===== src/rtl/instr_pipe_regs_pkg.sv =====
// Shared RV32I definitions for the pipeline-register slice: opcodes, the bubble
// encoding and field extraction helpers.
package instr_pipe_regs_pkg;

  localparam logic [6:0] OP_LOAD   = 7'b0000011;
  localparam logic [6:0] OP_STORE  = 7'b0100011;
  localparam logic [6:0] OP_BRANCH = 7'b1100011;
  localparam logic [6:0] OP_OP     = 7'b0110011;
  localparam logic [6:0] OP_LUI    = 7'b0110111;
  localparam logic [6:0] OP_AUIPC  = 7'b0010111;
  localparam logic [6:0] OP_JAL    = 7'b1101111;

  // addi x0,x0,0: decodes as a harmless ALU op with no architectural effect
  localparam logic [31:0] NOP_INSTR = 32'h00000013;

  function automatic logic [6:0] get_opcode(input logic [31:0] instr);
    return instr[6:0];
  endfunction

  function automatic logic [4:0] get_rd(input logic [31:0] instr);
    return instr[11:7];
  endfunction

  function automatic logic [4:0] get_rs1(input logic [31:0] instr);
    return instr[19:15];
  endfunction

  function automatic logic [4:0] get_rs2(input logic [31:0] instr);
    return instr[24:20];
  endfunction

  // Only the U-type and JAL formats lack an rs1 field.
  function automatic logic uses_rs1(input logic [6:0] opcode);
    return !(opcode == OP_LUI || opcode == OP_AUIPC || opcode == OP_JAL);
  endfunction

  function automatic logic uses_rs2(input logic [6:0] opcode);
    return (opcode == OP_OP || opcode == OP_STORE || opcode == OP_BRANCH);
  endfunction

endpackage


===== src/rtl/instr_pipe_regs_hazard_detect.sv =====
// Load-use hazard detector: flags a decode-stage instruction that reads the
// destination of a load currently in execute.
module hazard_detect
  import instr_pipe_regs_pkg::*;
(
  input  logic [31:0] instr_d,
  input  logic [31:0] instr_x,
  output logic        hazard
);

  logic [6:0] opcode_d;
  logic [6:0] opcode_x;
  logic [4:0] rd_x;
  logic       rs1_match;
  logic       rs2_match;

  always_comb begin
    opcode_d  = get_opcode(instr_d);
    opcode_x  = get_opcode(instr_x);
    rd_x      = get_rd(instr_x);
    rs1_match = (get_rs1(instr_d) == rd_x) && uses_rs1(opcode_d);
    rs2_match = (get_rs2(instr_d) == rd_x) && uses_rs2(opcode_d);
    // x0 is never really written, so a load to x0 cannot create a dependency
    hazard    = (opcode_x == OP_LOAD) && (rd_x != 5'd0) && (rs1_match || rs2_match);
  end

endmodule


===== src/rtl/instr_pipe_regs.sv =====
// Instruction/PC pipeline registers IF/ID .. MEM/WB with load-use bubbling,
// branch flush, global hold and saturating stall/flush event counters.
module instr_pipe_regs
  import instr_pipe_regs_pkg::*;
#(
  parameter logic [31:0] NOP      = NOP_INSTR,
  parameter logic [31:0] RESET_PC = 32'h00000000,
  parameter int          CNT_W    = 16
) (
  input  logic             clk,
  input  logic             rst,
  input  logic             hold,
  input  logic [31:0]      instr_f,
  input  logic [31:0]      pc_f,
  input  logic             pc_sel,
  output logic [31:0]      instr_d,
  output logic [31:0]      pc_d,
  output logic [31:0]      instr_x,
  output logic [31:0]      pc_x,
  output logic [31:0]      instr_m,
  output logic [31:0]      instr_w,
  output logic             stall,
  output logic             flush,
  output logic [CNT_W-1:0] stall_cnt,
  output logic [CNT_W-1:0] flush_cnt
);

  logic hazard;

  hazard_detect u_hazard_detect (
    .instr_d (instr_d),
    .instr_x (instr_x),
    .hazard  (hazard)
  );

  // A taken branch makes the stalled instruction wrong-path, so flush wins.
  always_comb begin
    flush = pc_sel & ~hold;
    stall = hazard & ~pc_sel & ~hold;
  end

  always_ff @(posedge clk) begin
    if (rst) begin
      instr_d   <= NOP;
      instr_x   <= NOP;
      instr_m   <= NOP;
      instr_w   <= NOP;
      pc_d      <= RESET_PC;
      pc_x      <= RESET_PC;
      stall_cnt <= '0;
      flush_cnt <= '0;
    end else if (!hold) begin
      if (flush) begin
        // PCs of squashed slots are meaningless; leave them as they were
        instr_d <= NOP;
        instr_x <= NOP;
      end else if (stall) begin
        instr_x <= NOP;
      end else begin
        instr_d <= instr_f;
        pc_d    <= pc_f;
        instr_x <= instr_d;
        pc_x    <= pc_d;
      end
      instr_m <= instr_x;
      instr_w <= instr_m;

      if (stall && (stall_cnt != '1)) stall_cnt <= stall_cnt + CNT_W'(1);
      if (flush && (flush_cnt != '1)) flush_cnt <= flush_cnt + CNT_W'(1);
    end
  end

endmodule


===== config.mk =====
export PLATFORM = asap7
export DESIGN_NAME = instr_pipe_regs
export DESIGN_NICKNAME = d
export VERILOG_FILES = /design/src/rtl/instr_pipe_regs_pkg.sv /design/src/rtl/instr_pipe_regs_hazard_detect.sv /design/src/rtl/instr_pipe_regs.sv
export SDC_FILE = /design/constraint.sdc
export NUM_CORES = 1
export LEC_CHECK = 0
export BUFFER_PORTS_ARGS = -buffer_cell BUFx2_ASAP7_75t_R
export CORE_UTILIZATION = 48
export CORNER = TC
export CTS_CLUSTER_SIZE = 24
export DETAILED_ROUTE_END_ITERATION = 16
export PLACE_DENSITY = 0.8
export SKIP_LAST_GASP = 1
export SLEW_MARGIN = 0
export SYNTH_ARGS = -nofsm -noshare
export SYNTH_HDL_FRONTEND = slang
export SYNTH_SLANG_ARGS = --single-unit

===== constraint.sdc =====
# times in ps, capacitances in fF
create_clock -name clk -period 380 [get_ports clk]
set_clock_uncertainty 10 [all_clocks]
set_input_delay 19 -clock clk [delete_from_list [all_inputs] [get_ports clk]]
set_output_delay 19 -clock clk [all_outputs]
set_load 0.5 [all_outputs]

# Yosys cells after proc, flatten, opt, wreduce, memory -nomap -nowiden
# Index checks and enable logic that the tools add are counted.
# totals
reg_bits,224
latchBits,0
mem_bits_rw,0
mem_bits_ro,0
input_bits,68
output_inout_bits,226
word_cells,50
n_memories,0
# op_classes
add_sub_neg,2
multipliers,0
div_mod_pow,0
magnitude_cmp,0
eq_ne,12
shifts,0
muxes,4
n_bitwise,7
n_reduce_logical,17
# op_table
cell,count
2-to-1 mux 32 bit,4
adder 16 x 1 -> 16 bit (second input constant),2
!= test 16 bit (second input constant),2
equality test 7 x 6 -> 1 bit (second input constant),3
equality test 7 bit (second input constant),2
equality test 5 bit,2
equality test 7 x 2 -> 1 bit (second input constant),1
equality test 7 x 5 -> 1 bit (second input constant),1
logical AND 1 bit,6
AND reduction 2 bit,3
logical OR 1 bit,5
nonzero test 5 bit,1
NOT 1 bit,4
bitwise AND 1 bit,3
AND reduction 3 bit,1
!= test 2 x 1 -> 1 bit (second input constant),1
logical NOT 1 bit,1

# Logic depth before layout (Yosys ltp)
# Gate-level depths: netlist of the first run.
# depth
ltp_word,11
depth_mapped,8
depth_no_buf,6

# By module
# From an unflattened synthesis of the first run, not the netlist that was laid out.
# hier_totals
cells_unflattened,1109
hier_area_um2,141.047
# by_module_without_submodules
module,n_inst,cells_per_inst,area_each_um2,seq_area_each_um2
instr_pipe_regs,1,1079,137.723,65.318
hazard_detect,1,30,3.324,0.000

# Least setup slack after synthesis of the first run
# OpenSTA, ideal clock, no wires.
# synth_timing
kind,reg2reg
startpoint,reg stall_cnt[4]
endpoint,reg stall_cnt[3]
setup_time_ps,20.2
t_arrival_ps,331.0
required_time_ps,349.8
setup_slack_ps,18.8
path_stages_with_launch,9
n_path_buf,2
period_less_slack_ps,361.2
cell_sequence,DFFHQNx1 -> OR5x1 -> OR3x1 -> BUFx6f -> OR5x1 -> OA211x2 -> BUFx4f -> NAND3x2 -> AND3x2
# synth_between
elab_chain_cells,3
# synth_rtl
item,line_no,rtl
"start, declared",instr_pipe_regs.sv:24,"output logic [CNT_W-1:0] stall_cnt,"
"start signal, assigned",instr_pipe_regs.sv:68,if (stall && (stall_cnt != '1)) stall_cnt <= stall_cnt + CNT_W'(1);
!= test 16 bit,instr_pipe_regs.sv:68,
logical AND 1 bit,instr_pipe_regs.sv:68,
AND reduction 2 bit (no line),--,
# No other way between the ends.
# A chain may end at the register's enable or synchronous reset.

# Worst setup path in the final report of the first run
# layout_timing
startpoint,reg instr_x[8]
endpoint,reg pc_d[8]
# layout_between
elab_chain_cells,8
word_cells_on_any_way,12
classes_between,2 x eq/ne; 3 x bitwise; 7 x reduce/logical
# layout_rtl
item,line_no,rtl
"start, declared",instr_pipe_regs.sv:18,"output logic [31:0] instr_x,"
"start signal, assigned",instr_pipe_regs.sv:62,instr_x <= instr_d;
equality test 5 bit (on tied branches),"instr_pipe_regs_hazard_detect.sv:21, instr_pipe_regs_hazard_detect.sv:22",
logical AND 1 bit (on tied branches),"instr_pipe_regs_hazard_detect.sv:21, instr_pipe_regs_hazard_detect.sv:22",
logical OR 1 bit,instr_pipe_regs_hazard_detect.sv:24,hazard = (opcode_x == OP_LOAD) && (rd_x != 5'd0) && (rs1_match || rs2_match);
logical AND 1 bit (*),instr_pipe_regs_hazard_detect.sv:24,
bitwise AND 1 bit (*) (2 in series),instr_pipe_regs.sv:39,stall = hazard & ~pc_sel & ~hold;
NOT 1 bit (no line) (*),--,
AND reduction 3 bit (no line) (*),--,
"end signal, assigned",instr_pipe_regs.sv:61,pc_d <= pc_f;
"end, declared",instr_pipe_regs.sv:17,"output logic [31:0] pc_d,"
# Mark *: on every way between the ends. The rest lies on a longest branch, timed or not.

==> results of run 1 <==
## worst max-delay path, delay by kind of cell, from the launching register on
kind	cells	cell delay (ps)
compound gates	2	60
flops	1	67
simple gates	3	117
xor+xnor	1	38
buf+inv	2	49
## where the power goes
group	internal (uW)	total [uW]	switching, uW
Clock	298	540	242
Sequential	733	751	17.8
Combinational	114	211	96.4
Total	1140	1500	356
## cells by family after synthesis
logic type,count (synthesis)
flops,224
simple gates,333
compound gates,227
xor+xnor,14
buf+inv,336
## state kept, by name (all words and copies together) (netlist names)
register / flops
flush_cnt: 16
instr_m: 32
instr_w: 32
pc_d: 32
instr_x: 32
stall_cnt: 16
instr_d: 32
pc_x: 32
## worst min-delay path by stage
stage | end | slack, ps | cells after the start
finish | instr_d[31] | 6 | 8
global route | instr_d[10] | 2 | 8
CTS | stall_cnt[5] | 1 | 5
detailed placement | instr_d[8] | 43 | 4
global placement | instr_d[16] | 43 | 4
floorplan | instr_d[10] | 25 | 3
## cells in the final DEF (no fill, tap or decap), types with 5 or more instances in the layout
master and count:
NOR2x1 12, INVx1 256, OR3x1 41, OR2x2 67
BUFx3 18, DFFHQNx1 224, OAI21x1 64, AND4x1 5
OA21x2 7, OR4x1 41, BUFx6f 8, AND2x2 16
OA211x2 126, AND3x1 22, NAND2x1 113, AO21x1 19
OR5x1 5, BUFx8 24, XNOR2x2 14, BUFx2 536
AOI21x1 5, BUFx4f 8
## cell type report
type                    instances  share of cell area
well taps                     126             0.01967
clock buffers                  48             0.03419
repair buffers                550              0.2199
inverters                     259             0.06097
flip-flops and latches        224              0.3497
multi-input cells             574              0.3155
## metrics by stage
| step | setup WS (ps) | util | cell area (sq um) | hold slack [ps] |
|---|---|---|---|---|
| 5_1_grt | 1.690 | 0.6414 | 186.8 | 1.519 |
| 3_5_place_dp | 27.47 | 0.5613 | 163.4 | 43.33 |
| 4_1_cts | 7.291 | 0.6410 | 186.7 | 1.102 |
| 6_report | 8.503 | 0.6414 | 186.8 | 5.681 |
| 2_1_floorplan | 18.79 | - | 141.4 | 24.64 |
| 3_3_place_gp | 34.06 | 0.5613 | 163.4 | 42.96 |
## metal layers
metal  share of wire  up-vias  track usage
M3              0.48      814       0.2338
M2              0.36     6192       0.2547
M6                 0        0            0
M1                 -     4638            -
M4              0.12      181      0.03514
M7                 0        -            0
M5             0.042        0      0.02801
## timing repair
item / 4_1_cts / 5_1_grt
endpoints found under the setup margin: 0 / 18
endpoints found under the hold margin: 94 / 0
gates resized for setup: 0 / 2
setup buffers: 0 / 1
hold buffers: 231 / 0
==> metrics.txt, run 1 <==
slowest stage delay, CP=67 ps; CTS Sinks=224; CTS Buf Count=26; most area-consuming cells after synthesis=DFFHQNx1, OA211x2, INVx1, NAND2x1, OAI21x1; Register-to-Register Path Depth=8; PwrDens=8037 nW/um^2; share of cells above drive strength 1=0.5088; CTS Buffer Depth=3; Core Box Area=291.2 sq um; top-count cell post-synth=INVx1; Slew Limit Fails=58; DRC viols=0; critical path's slowest cell=DFFHQNx1; fraction of the mapped netlist area in adder cells=0; Max VDD drop=3.595 mV; final-report hold violation count=0; Tot Pwr=1501 uW; post-synth design cell area=141.4 sq um; Max-Cap Viols=0; post-synthesis xor/xnor area fraction=0.01588; Placed Cells=1501; syn nets=1202; GRT overflow=0; largest net degree at the start of global routing=116; relative slew slack=-0.1070; via count=11830; number of synthesized register bits=224; area fraction in compound gates after synthesis=0.1853; Clk pin slew, worst setup/hold paths=17 ps; Ports=294; fin crit share=0.9776; Final Net Count=1703; Worst Path Required=452 ps; die area=367.3 sq um; crit path time final=371.5 ps; vias in the first global route=11070; register area share after synthesis=0.4619; reg2reg end=pc_d[8]; Mapped Cells=1134; area of the multi-input gates=58.93 sq um; starting density of the core=0.4857; Crit. End Element=flip-flop; row cnt=63; Startpoint Class=flip-flop; Total GRT Usage=0.1135; status=finished with violations; Max Freq=2692 MHz; unrepaired setup endpoints after global routing=no; initial drt markers=391; Min-Delay Path Class=in -> reg; crit-path max FO=41; top-area cell type share of the netlist area=0.4619; worst slew pin tran=354.2 ps; leakage=0.1809 uW; CTS tree=built; Total Neg Setup Slack=0 ps; synth cell count leaders=INVx1, DFFHQNx1, OA211x2; Pre-Repair DR Iteration Count=4; Area Overhead vs Synth=32.06%; number of fill cells=1375; DRT antenna net count=0; CP cell instances=XNOR2x2, AND5x1, AND4x2, AO211x2, BUFx10, OR2x2, BUFx2, OA211x2; flop2flop setup slack=9 ps; failing checks=max-slew violations; WL/cell=1.981 um; Async SR Flop Fraction=0; final setup fails=0; crit path capture=pc_d[8]; min-delay src=instr_f[31]; M3 WL=1692 um; Reg-to-Reg Start=instr_x[8]; chip width=19.17 um; clk root buf=BUFx4; Die Y=19.17 um; largest family of logic cells by synthesized area=simple AND/OR/NAND/NOR gates; DP HPWL=2388 um; crit path kind=reg -> reg; YS warnings=1; DR WL M4=418 um; DRT Wirelength=3529 um; post-route insts no fill=1781; H-Tree Depth=1; Worst-Skew Late Latency=97 ps; DRT M2 WL=1271 um; simple-gate share of the synthesized area=0.2155; Critical Path AT=443 ps; syn_area_per_cell=0.1247 sq um; Synth cell types=31; ANT cells=0; Synth area leader=DFFHQNx1; Most used DFF post-synth=DFFHQNx1; Reg area=65.32 sq um; GPL Wtd Cong=0.5580; first-pass GRT wire length=5458 um; port buffer count=293; critical path launch point=instr_x[8]; Vias/cell=6.640
No activity file was read; power rests on OpenSTA's default activity.
==> run 2, diff against run 1 <==
GPL_TIMING_DRIVEN = 0   (was not set)
==> run 2 against run 1 <==
Compared with the run above: the run now ends clean; core utilization grew 2.2 points; maximum frequency shrank 1.6%; first-iteration DRC count shrank 6.9%; design area grew 3.4%; non-clock buffer count grew 85; cell count grew 4.8%; setup slack lost 6.0 ps; sequential share of layout area shrank 1.1 points; worst hold slack gained 1.0 ps; largest cell class unchanged; largest power group unchanged; highest routed layer is now M7.
==> metrics.txt, run 2 (synthesis results as in run 1) <==
ANT cells=0; status=completed; Reg-to-Reg Start=instr_x[11]; Max Freq=2649 MHz; CTS Buf Count=27; Worst-Skew Late Latency=100 ps; P_int=1186 uW; chip width=19.17 um; clk root buf=BUFx4; Crit. End Element=flip-flop; initial drt markers=364; Die Y=19.17 um; DRT antenna net count=0; Slew Limit Fails=0; fin crit share=0.9933; share of cells above drive strength 1=0.5316; clock share of power=0.377; switching power=375.3 uW; Worst Path Required=452 ps; leakage=0.1887 uW; CTS Buffer Depth=3; Max VDD drop=3.628 mV; Area Overhead vs Synth=36.54%; crit-path max FO=10; hold_ws=6.723 ps; CTS tree=built; WL/cell=2.115 um; min-delay src=rst; final-report hold violation count=0; crit path time final=377.5 ps; Register-to-Register Path Depth=8; Final Net Count=1789; GPL Wtd Cong=0.5798; die area=367.3 sq um; Clk pin slew, worst setup/hold paths=17 ps; worst slew pin tran=84.77 ps; reg2reg end=pc_d[16]; relative slew slack=0.7351; starting density of the core=0.4857; DRT M2 WL=1356 um; switch share=0.2404; number of fill cells=1444; Min-Delay Path Class=in -> reg; port buffer count=291; DP HPWL=2778 um; H-Tree Depth=1; DRT Wirelength=3947 um; Tot Pwr=1561 uW; via count=12470; M3 WL=1958 um; commonest non-fill, non-tap cell in the layout=BUFx2; Seq pwr share=0.481; GRT overflow=0; worst hold stages=5; CTS Sinks=224; worst-case hold path end point=instr_x[11]; flop2flop setup slack=3 ps; Max-Cap Viols=0; Total GRT Usage=0.1270; row cnt=63; Ports=294; final setup fails=0; combinational group share of total power=0.142; first-pass GRT wire length=6055 um; commonest cells after routing, fill and taps aside=BUFx2, INVx1, DFFHQNx1, OA211x2, NAND2x1; vias in the first global route=11960; DRC viols=0; largest net degree at the start of global routing=14; DR WL M4=443 um; Critical Path AT=449 ps; crit path kind=reg -> reg; PwrDens=8086 nW/um^2; unrepaired setup endpoints after global routing=yes; Startpoint Class=flip-flop; Core Box Area=291.2 sq um; Pre-Repair DR Iteration Count=4; Vias/cell=6.680
run 2: cell types whose count changed in the layout (fill, tap and decap cells not counted), moves of 4 or more:
cell	previous run	this run
BUFx6f	8	4
BUFx2	536	625
BUFx3	18	10
BUFx4f	8	13
run 2: cell type report:
class,count,area (sq um),share of cell area
Buffer,77,5.949,0.03081
Clock buffer,46,6.867,0.03556
Clock inverter,2,0.1458,0.0007551
Inverter,259,11.36,0.05882
Multi-Input combinational cell,574,58.92,0.3051
Sequential cell,224,65.32,0.3383
Tap cell,126,3.674,0.01903
Timing Repair Buffer,558,40.87,0.2116
run 2: power groups by stage:
stage / Sequential [uW] / Combinational [uW] / Clock (uW)
after floorplan: 771 / 116 / 0
after global placement: 773 / 177 / 0
after detailed placement: 773 / 178 / 0
after CTS: 751 / 217 / 589
after global routing: 752 / 232 / 613
final: 751 / 222 / 588
run 2: timing repair:
item                                    CTS  global route
hold buffers                            258             0
endpoints found under the setup margin   10            45
setup buffers                             2             7
gates resized for setup                   0             5
hold endpoints to repair                102             0
pin swaps                                 0             1
run 2: worst max-delay path by stage:
stage,from,to
after floorplan,stall_cnt[4],stall_cnt[3]
after global placement,instr_x[11],pc_x[7]
after detailed placement,instr_x[11],pc_x[7]
after CTS,instr_x[9],pc_d[1]
after global routing,instr_x[11],pc_d[17]
final,instr_x[11],pc_d[16]
run 2: stage by stage:
step           setup TNS [ps]  std cells  utilization  setup slack [ps]  cell area, sq um
2_1_floorplan               0       1134            -             18.79             141.4
3_3_place_gp                0       1551       0.5712            0.9285             166.3
3_5_place_dp          -0.9608       1551       0.5712           -0.9608             166.3
4_1_cts                     0       1859       0.6605           0.07053             192.3
5_1_grt                -60.04       1866       0.6632            -4.691             193.1
6_report                    0       1866       0.6632             2.548             193.1
run 2: critical path: stages (launching register included):
cell and delay [ps]:
DFFHQNx1 67, XNOR2x2 38, AND5x1 41, AND4x1 49, AO211x2 43, BUFx2 38
OR2x2 27, BUFx2 17, OA211x2 25
run 2: metal layers:
layer  share of wire  global-route usage
M2              0.34              0.2742
M3              0.50              0.2740
M4              0.11             0.03214
M5             0.047             0.03507
M6                 0                   0
M7           0.00076                   0
==> run 3, diff against run 2 <==
TNS_END_PERCENT = 50   (was not set)
clock period = 470 ps   (was 380 ps; I/O delays follow)
==> run 3 against run 2 <==
Compared with the run above: combinational power is 20% lower; clock power is 19% lower; routed wire length is 0.38% lower; die area stayed put; maximum frequency is 2.2% lower; core utilization is 0.38 points lower; non-clock buffer count is 11 lower; via count is 1.2% lower; setup slack better by 82 ps; critical path depth is 1 lower; count of clock-buffer cells in the layout stayed put; sequential cell count stayed put.
==> metrics.txt, run 3 (synthesis results as in run 1) <==
status=completed; Post-CTS Setup Bufs=0; CTS Buffer Depth=3; Startpoint Class=flip-flop; Max-Cap Viols=0; CTS tree=built; die area=367.3 sq um; crit-path max FO=10; initial drt markers=381; crit path kind=reg -> reg; final-report hold violation count=0; Placed Cells=1551; Pre-Repair DR Iteration Count=4; ANT cells=0; Tot Pwr=1260 uW; Critical Path AT=464 ps; M3 WL=1938 um; crit path time final=385.8 ps; CTS Buf Count=27; Area Overhead vs Synth=35.75%; Ports=294; Total Neg Setup Slack=0 ps; row cnt=63; share of cells above drive strength 1=0.5281; H-Tree Depth=1; DP HPWL=2778 um; DRT Wirelength=3932 um; fin crit share=0.8208; Core Box Area=291.2 sq um; Min-Delay Path Class=in -> reg; port buffer count=291; commonest cells after routing, fill and taps aside=BUFx2, INVx1, DFFHQNx1, OA211x2, NAND2x1; WL/cell=2.120 um; Max Freq=2592 MHz; unrepaired setup endpoints after global routing=no; DRT M2 WL=1354 um; commonest non-fill, non-tap cell in the layout=BUFx2; GRT overflow=0; leakage=0.1865 uW; chip width=19.17 um; Max VDD drop=2.930 mV; Slew Limit Fails=0; DRC viols=0; starting density of the core=0.4857; worst slew pin tran=77.70 ps; Die Y=19.17 um; Clk pin slew, worst setup/hold paths=17 ps; Worst-Skew Late Latency=100 ps; relative slew slack=0.7572; CTS Sinks=224; clk root buf=BUFx4; Crit. End Element=flip-flop; vias in the first global route=11950; via count=12320; hold_ws=3.975 ps; first-pass GRT wire length=6043 um; Vias/cell=6.642; GPL Wtd Cong=0.5798; final setup fails=0; Total GRT Usage=0.1269; Worst Path Required=549 ps; post-route insts no fill=1855; Final Net Count=1778; PwrDens=6564 nW/um^2; largest net degree at the start of global routing=14; number of fill cells=1456; DR WL M4=441 um; DRT antenna net count=0
run 3: changes by cell type in the layout (fill, tap and decap cells not counted):
cell    before  now
BUFx3       10    3
INVx2        2    1
BUFx2      625  624
BUFx6f       4    2
INVx1      257  258
BUFx4f      13   12
run 3: power by group:
part	internal [uW]	total (uW)	switching, uW	leakage, uW
sequential	593	607	14.6	0.0498
combinational	95.4	178	82.2	0.127
clock	270	475	205	0.00917
run 3: per-layer routing:
layer | share of wire | vias up | GRT usage
M7 | 0.00076 | - | 0
M6 | 0 | 2 | 0
M5 | 0.049 | 2 | 0.03619
M4 | 0.11 | 215 | 0.03203
M3 | 0.49 | 869 | 0.2728
M2 | 0.34 | 6445 | 0.2739
M1 | - | 4787 | -
run 3: through the flow:
stage / setup slack, ps / util / instance area [sq um]
floorplan: 108.8 / - / 141.4
global placement: 90.93 / 0.5712 / 166.3
detailed placement: 89.04 / 0.5712 / 166.3
CTS: 87.00 / 0.6594 / 192.0
global route: 74.65 / 0.6594 / 192.0
finish: 84.24 / 0.6594 / 192.0
run 3: final cells by class:
type	instances	area [sq um]	share of cell area
tap	126	3.674	0.01914
clock buffer	46	6.867	0.03577
timing repair buffer	547	39.88	0.2077
buffer	77	5.847	0.03045
multi-input combinational	574	58.92	0.3069
clock inverter	2	0.1458	0.0007594
sequential	224	65.32	0.3402
inverter	259	11.34	0.05908
run 3: path summary, 6_finish.rpt:
path	start	end	slack [ps]	depth (start not counted)
min reg2reg	stall_cnt[15]	stall_cnt[15]	48	1
min	hold	flush_cnt[12]	4	5
max reg2reg	instr_x[11]	pc_d[0]	84	7
max	instr_x[11]	pc_d[0]	84	7
run 3: what timing repair did:
item,4_1_cts,5_1_grt
gates resized for setup,0,0
hold buffers,256,0
hold endpoints to repair,100,0
run 3: critical path: stages, from the launching register on:
cell	delay, ps
DFFHQNx1	70
XNOR2x2	39
AND5x1	41
AND4x1	49
AOI211x1	35
BUFx3	48
BUFx2	38
OA211x2	38
